--- src/rtl/reorder_buffer.sv ---
// reorder_buffer: circular in-order ROB with multi-lane dispatch, completion and retire.
// Defining ROB_PERF_CNT_EN adds retired-instruction and allocation-stall counters.
module reorder_buffer #(
    parameter int ROB_ENTRIES = 32,
    parameter int DISP_WIDTH  = 2,
    parameter int RET_WIDTH   = 2,
    parameter int NUM_FUS     = 4,
    parameter int AREG_W      = 5,
    parameter int PREG_W      = 6,
    parameter int PC_W        = 32,
    parameter int IDX_W       = $clog2(ROB_ENTRIES)
) (
    input  logic                              clk,
    input  logic                              rst,
    input  logic [DISP_WIDTH-1:0]             alloc_valid,
    input  logic [DISP_WIDTH*AREG_W-1:0]      alloc_dst_areg,
    input  logic [DISP_WIDTH*PREG_W-1:0]      alloc_dst_preg,
    input  logic [DISP_WIDTH*PREG_W-1:0]      alloc_old_preg,
    input  logic [DISP_WIDTH*PC_W-1:0]        alloc_pc,
    output logic                              alloc_ready,
    output logic [DISP_WIDTH*IDX_W-1:0]       alloc_idx,
    input  logic [NUM_FUS-1:0]                cmpl_valid,
    input  logic [NUM_FUS*IDX_W-1:0]          cmpl_idx,
    input  logic [NUM_FUS-1:0]                cmpl_exc,
    output logic [RET_WIDTH-1:0]              ret_valid,
    output logic [RET_WIDTH*AREG_W-1:0]       ret_dst_areg,
    output logic [RET_WIDTH*PREG_W-1:0]       ret_dst_preg,
    output logic [RET_WIDTH*PREG_W-1:0]       ret_old_preg,
    output logic [RET_WIDTH*PC_W-1:0]         ret_pc,
    output logic                              flush_valid,
    output logic [PC_W-1:0]                   flush_pc,
`ifdef ROB_PERF_CNT_EN
    output logic [31:0]                       perf_retired,
    output logic [31:0]                       perf_full_cycles,
`endif
    output logic [$clog2(ROB_ENTRIES+1)-1:0]  rob_count
);
    localparam int PTR_W = IDX_W + 1;
    localparam int CNT_W = $clog2(ROB_ENTRIES + 1);

    typedef enum logic {RUN, FLUSH} state_t;

    state_t                 state;
    logic [PTR_W-1:0]       head, tail, count, n_alloc, n_ret;
    logic [ROB_ENTRIES-1:0] ent_valid, ent_done, ent_exc;
    logic [ROB_ENTRIES-1:0] alloc_set, ret_clr, done_set, exc_set;
    logic [AREG_W-1:0]      ent_areg [ROB_ENTRIES];
    logic [PREG_W-1:0]      ent_preg [ROB_ENTRIES];
    logic [PREG_W-1:0]      ent_old  [ROB_ENTRIES];
    logic [PC_W-1:0]        ent_pc   [ROB_ENTRIES];
    logic [DISP_WIDTH-1:0]  acc;
    logic [IDX_W-1:0]       head_idx, cmp_i;
    logic [IDX_W-1:0]       ret_idx [RET_WIDTH];
    logic                   run_a, run_r;

    assign head_idx    = head[IDX_W-1:0];
    assign count       = tail - head;
    assign rob_count   = CNT_W'(count);
    assign alloc_ready = (state == RUN) && (int'(count) <= ROB_ENTRIES - DISP_WIDTH);
    assign flush_valid = (state == RUN) && ent_valid[head_idx] && ent_done[head_idx] && ent_exc[head_idx];
    assign flush_pc    = flush_valid ? ent_pc[head_idx] : '0;

    // Only the leading run of valid lanes is accepted.
    always_comb begin
        run_a     = alloc_ready;
        n_alloc   = '0;
        alloc_set = '0;
        acc       = '0;
        alloc_idx = '0;
        for (int k = 0; k < DISP_WIDTH; k++) begin
            alloc_idx[k*IDX_W +: IDX_W] = tail[IDX_W-1:0] + IDX_W'(k);
            run_a = run_a && alloc_valid[k];
            acc[k] = run_a;
            if (run_a) alloc_set[alloc_idx[k*IDX_W +: IDX_W]] = 1'b1;
            n_alloc = n_alloc + PTR_W'(run_a);
        end
    end

    always_comb begin
        run_r        = state == RUN;
        n_ret        = '0;
        ret_clr      = '0;
        ret_valid    = '0;
        ret_dst_areg = '0;
        ret_dst_preg = '0;
        ret_old_preg = '0;
        ret_pc       = '0;
        for (int r = 0; r < RET_WIDTH; r++) begin
            ret_idx[r] = head_idx + IDX_W'(r);
            run_r = run_r && ent_valid[ret_idx[r]] && ent_done[ret_idx[r]] && !ent_exc[ret_idx[r]];
            ret_valid[r] = run_r;
            if (run_r) ret_clr[ret_idx[r]] = 1'b1;
            n_ret = n_ret + PTR_W'(run_r);
            ret_dst_areg[r*AREG_W +: AREG_W] = ent_areg[ret_idx[r]];
            ret_dst_preg[r*PREG_W +: PREG_W] = ent_preg[ret_idx[r]];
            ret_old_preg[r*PREG_W +: PREG_W] = ent_old[ret_idx[r]];
            ret_pc[r*PC_W +: PC_W]           = ent_pc[ret_idx[r]];
        end
    end

    // Ports hitting the same entry accumulate their exception bits.
    always_comb begin
        done_set = '0;
        exc_set  = '0;
        cmp_i    = '0;
        for (int c = 0; c < NUM_FUS; c++) begin
            cmp_i = cmpl_idx[c*IDX_W +: IDX_W];
            if (cmpl_valid[c] && ent_valid[cmp_i]) begin
                done_set[cmp_i] = 1'b1;
                exc_set[cmp_i]  = exc_set[cmp_i] | cmpl_exc[c];
            end
        end
    end

    always_ff @(posedge clk or negedge rst) begin
        if (!rst) begin
            state     <= RUN;
            head      <= '0;
            tail      <= '0;
            ent_valid <= '0;
            ent_done  <= '0;
            ent_exc   <= '0;
        end else if (state == FLUSH) begin
            state <= RUN;
        end else if (flush_valid) begin
            state     <= FLUSH;
            head      <= '0;
            tail      <= '0;
            ent_valid <= '0;
        end else begin
            head      <= head + n_ret;
            tail      <= tail + n_alloc;
            ent_valid <= (ent_valid & ~ret_clr) | alloc_set;
            ent_done  <= (ent_done | done_set) & ~alloc_set;
            ent_exc   <= (ent_exc | exc_set) & ~alloc_set;
        end
    end

    always_ff @(posedge clk) begin
        for (int k = 0; k < DISP_WIDTH; k++) begin
            if (acc[k]) begin
                ent_areg[alloc_idx[k*IDX_W +: IDX_W]] <= alloc_dst_areg[k*AREG_W +: AREG_W];
                ent_preg[alloc_idx[k*IDX_W +: IDX_W]] <= alloc_dst_preg[k*PREG_W +: PREG_W];
                ent_old[alloc_idx[k*IDX_W +: IDX_W]]  <= alloc_old_preg[k*PREG_W +: PREG_W];
                ent_pc[alloc_idx[k*IDX_W +: IDX_W]]   <= alloc_pc[k*PC_W +: PC_W];
            end
        end
    end

`ifdef ROB_PERF_CNT_EN
    always_ff @(posedge clk or negedge rst) begin
        if (!rst) begin
            perf_retired     <= '0;
            perf_full_cycles <= '0;
        end else begin
            perf_retired     <= perf_retired + 32'(n_ret);
            perf_full_cycles <= perf_full_cycles + 32'(state == RUN && !alloc_ready);
        end
    end
`endif
endmodule

--- config.mk ---
export PLATFORM = ihp-sg13g2
export DESIGN_NAME = reorder_buffer
export DESIGN_NICKNAME = d
export VERILOG_FILES = /design/src/rtl/reorder_buffer.sv
export SDC_FILE = /design/constraint.sdc
export NUM_CORES = 2
export LEC_CHECK = 0
export CORE_ASPECT_RATIO = 0.9
export CORE_UTILIZATION = 40
export CTS_CLUSTER_DIAMETER = 50
export CTS_CLUSTER_SIZE = 7
export DETAILED_ROUTE_END_ITERATION = 16
export DONT_BUFFER_PORTS = 1
export PLACE_DENSITY_LB_ADDON = 0.12
export SLEW_MARGIN = 20
export SYNTH_ARGS = -nofsm -noshare
export SYNTH_HDL_FRONTEND = slang
export SYNTH_SLANG_ARGS = --single-unit
--- constraint.sdc ---
create_clock -name clk -period 5.9 [get_ports clk]
set_input_delay 0.59 -clock clk [delete_from_list [all_inputs] [get_ports clk]]
set_output_delay 0.59 -clock clk [all_outputs]
set_load 0.03 [all_outputs]
==> metrics.cfg <==
[yosys]
syn_avg_cell_area_um2=17.2
yosysMostFrequentCell=dfrbpq_1
yosys_register_bits=1677
synthCells=11400
synth_top_area_cell=dfrbpq_1
yosysTopAreaCellShare=0.419
synth_area_um2=196000
synth_cell_types=40
yosys-top-cells-count=1677 x dfrbpq_1, 1221 x a22oi_1, 1192 x o21ai_1, 1018 x buf_1, 994 x a21oi_1
synth.area.top_cells=dfrbpq_1 42%, mux4_1 18%, a22oi_1 6.7%, o21ai_1 5.5%, a21oi_1 4.6%
yosys_warnings=1
ys_seq_area_frac=0.419
ys.flop_type=dfrbpq_1

[routing]
metal3_length_um=332000
dr.first_iter.drc_count=8724
dr_wl_metal4_um=55300
final_antenna_net_count=0
drtPass1Iterations=8
wirelength_um=703000
avgViaCountPerCell=7.42
dr_total_vias=99700
wl_metal2_um=310000
drc=0
wire_per_inst_um=52.4

[timing]
period_needed_ns=5.39
clock.fmax_mhz=186
final.setup.worst_slack_ns=0.513
drv_fanout=3
period_share=0.913
whs_ns=0.250
finalSetupViolations=0
worst_pin_slew_ns=1.51
rsz0062_at_grt=false
drv_slew=0
finClkSkew_ns=0.0207
hold_violations=0
slew_headroom=0.396
tns_ns=0

[clock_tree]
clock_latency_ns=0.46
cts_tree=built
cts_resized=0
numCtsBuffers=424
clock_sinks=1677
clk_pin_slew_ns=0.02
ctsHoldBuffers=0
cts_setup_buffers=0
root_buffer=buf_16
clockBufferDepth=4
h-tree-depth=6

[placed_design]
post-place-ws_ns=1.10
place_inst=12700
dpl-instance-area_um2=203000
dp_hpwl_um=522000
gp_congestion=0.533
portBuffers=0

[die]
chipWidth_um=774
start_util=0.402
core_area_um2=488000
dieArea_um2=541000
taps=0
chipHeight_um=700
rows=175
ioPinCount=280

[worst_setup_path]
cp_max_fo=8
cp_common_cell=buf_1
start_kind=flop
crit_buf_inv=11
critPathKind=reg2out
crit_family=buffers and inverters
critPathSlowestCell=dfrbpq_1
endpoint_kind=primary output
crit_chain=buf_2 > buf_1 > buf_1 > buf_1 > buf_1 > buf_1 > buf_1 > buf_1 > buf_1 > buf_1 > buf_1 > mux4_1 > mux4_1 > mux2_1 > and2_1
cp.arrival_ns=4.80
slowest_delay_ns=0.38
worst_ep_required_time_ns=5.31

[power_and_ir_drop]
irDropWorstVdd_v=0.00680
p_switching_mw=19.5
power_density_nw_per_um2=284
leakagePower_nw=17700
total_power_mw=64.7
pwr-share-seq=0.397
sw_frac_of_total=0.301
combinationalPowerShare=0.330
intPower_mw=45.2
p_clk_frac=0.274

[cells_and_area]
area_delta_synth_final_pct=15.9
fillers=28200
drive_gt1_frac=0.0583
fin_util=0.466
fin_cells=13400
fin_nets=13300
stdcell_area_um2=228000

[grt]
gr-usage-all-layers=0.160
grt_max_degree=110
grt_pass1_vias=96100
gr-total-overflow=0
grt_pass1_wl_um=947000
antenna_found_initial=12

[hold_path]
hold_class=in2reg

[status]
status=finished, violations left
violations=max-fanout violations

[flow_run]
drv_cap=0

-- layout by cell type, fill, tap and decap left out, types with 6 or more instances in the layout --
cell type | Yosys | layout
a21o_1 | 20 | 20
a21oi_1 | 994 | 994
a221oi_1 | 60 | 60
a22oi_1 | 1221 | 1221
and2_1 | 420 | 420
and3_1 | 22 | 22
and4_1 | 13 | 13
buf_1 | 1018 | 1256
buf_16 | 6 | 469
buf_2 | 416 | 71
buf_4 | 132 | 18
buf_8 | 47 | 77
dfrbpq_1 | 1677 | 1677
inv_1 | 969 | 1034
inv_2 | 2 | 84
inv_4 | 0 | 29
mux2_1 | 207 | 207
mux4_1 | 924 | 924
nand2_1 | 867 | 867
nand2b_1 | 43 | 43
nand3_1 | 111 | 111
nand3b_1 | 31 | 31
nand4_1 | 51 | 51
nor2_1 | 590 | 590
nor2_2 | 8 | 8
nor2b_1 | 130 | 130
nor2b_2 | 7 | 7
nor3_1 | 90 | 90
nor3_2 | 6 | 6
nor4_1 | 28 | 28
nor4_2 | 8 | 8
o21ai_1 | 1192 | 1192
or2_1 | 49 | 49
or3_1 | 12 | 12
or4_1 | 7 | 7
tiehi | 1 | 1568
xnor2_1 | 25 | 25
xor2_1 | 9 | 9
-- final timing paths --
kind                              startpoint             end  slack, ns  cells past startpoint
worst max-delay path                 head[1]    flush_pc[13]       0.51                     15
worst min-delay path            alloc_pc[61]  ent_pc[12][29]       0.25                      2
worst max register to register       tail[1]    ent_done[29]       1.14                     15
worst min register to register  ent_done[22]    ent_done[22]       0.28                      2
max in group asynchronous                rst    ent_done[25]       5.49                      0
min in group asynchronous                rst     ent_exc[10]       0.28                      0
-- cells by family after synthesis --
kind of cell / synth area share
AOI/OAI and AO/OA: 0.174
buffers and inverters: 0.101
and+or+nand+nor: 0.105
DFF: 0.419
muxes: 0.198
xor gates and xnor gates: 0.00251
other: 0.0000370
-- layer usage --
layer   vias to the layer above  global-route usage  part of all wire
Metal1                    45200                   -                 -
Metal2                    49200               0.347              0.44
Metal3                     5095               0.276              0.47
Metal4                      288              0.0193             0.079
Metal5                        -             0.00302            0.0079
-- registers in the layout, summed over array words and instances, names as in the netlist --
signal     flops
ent_areg     160
ent_done      32
ent_exc       32
ent_old      192
ent_pc      1024
ent_preg     192
ent_valid     32
head           6
state          1
tail           6
-- layout make-up --
type                            instances  area (um^2)  share of cell area
Multi-Input combinational cell       7151        94400               0.415
Sequential cell                      1677        82200               0.361
Antenna cell                            4         21.8           0.0000956
Tie cell                             1568        11400              0.0500
Clock inverter                        176         1260             0.00556
Timing Repair Buffer                 1354        10200              0.0450
Inverter                              971         5290              0.0232
Clock buffer                          537        22900               0.100
-- power groups by stage --
| stage | clock network [mW] | logic, mW | registers [mW] |
|---|---|---|---|
| final | 17.7 | 21.3 | 25.7 |
| after global placement | 0 | 20.8 | 25.5 |
| after global routing | 18.1 | 22.6 | 26.0 |
| after detailed placement | 0 | 20.9 | 25.6 |
| after CTS | 17.6 | 21.1 | 25.6 |
| after floorplan | 0 | 16.0 | 24.0 |
No activity file was read; power rests on OpenSTA's default activity.
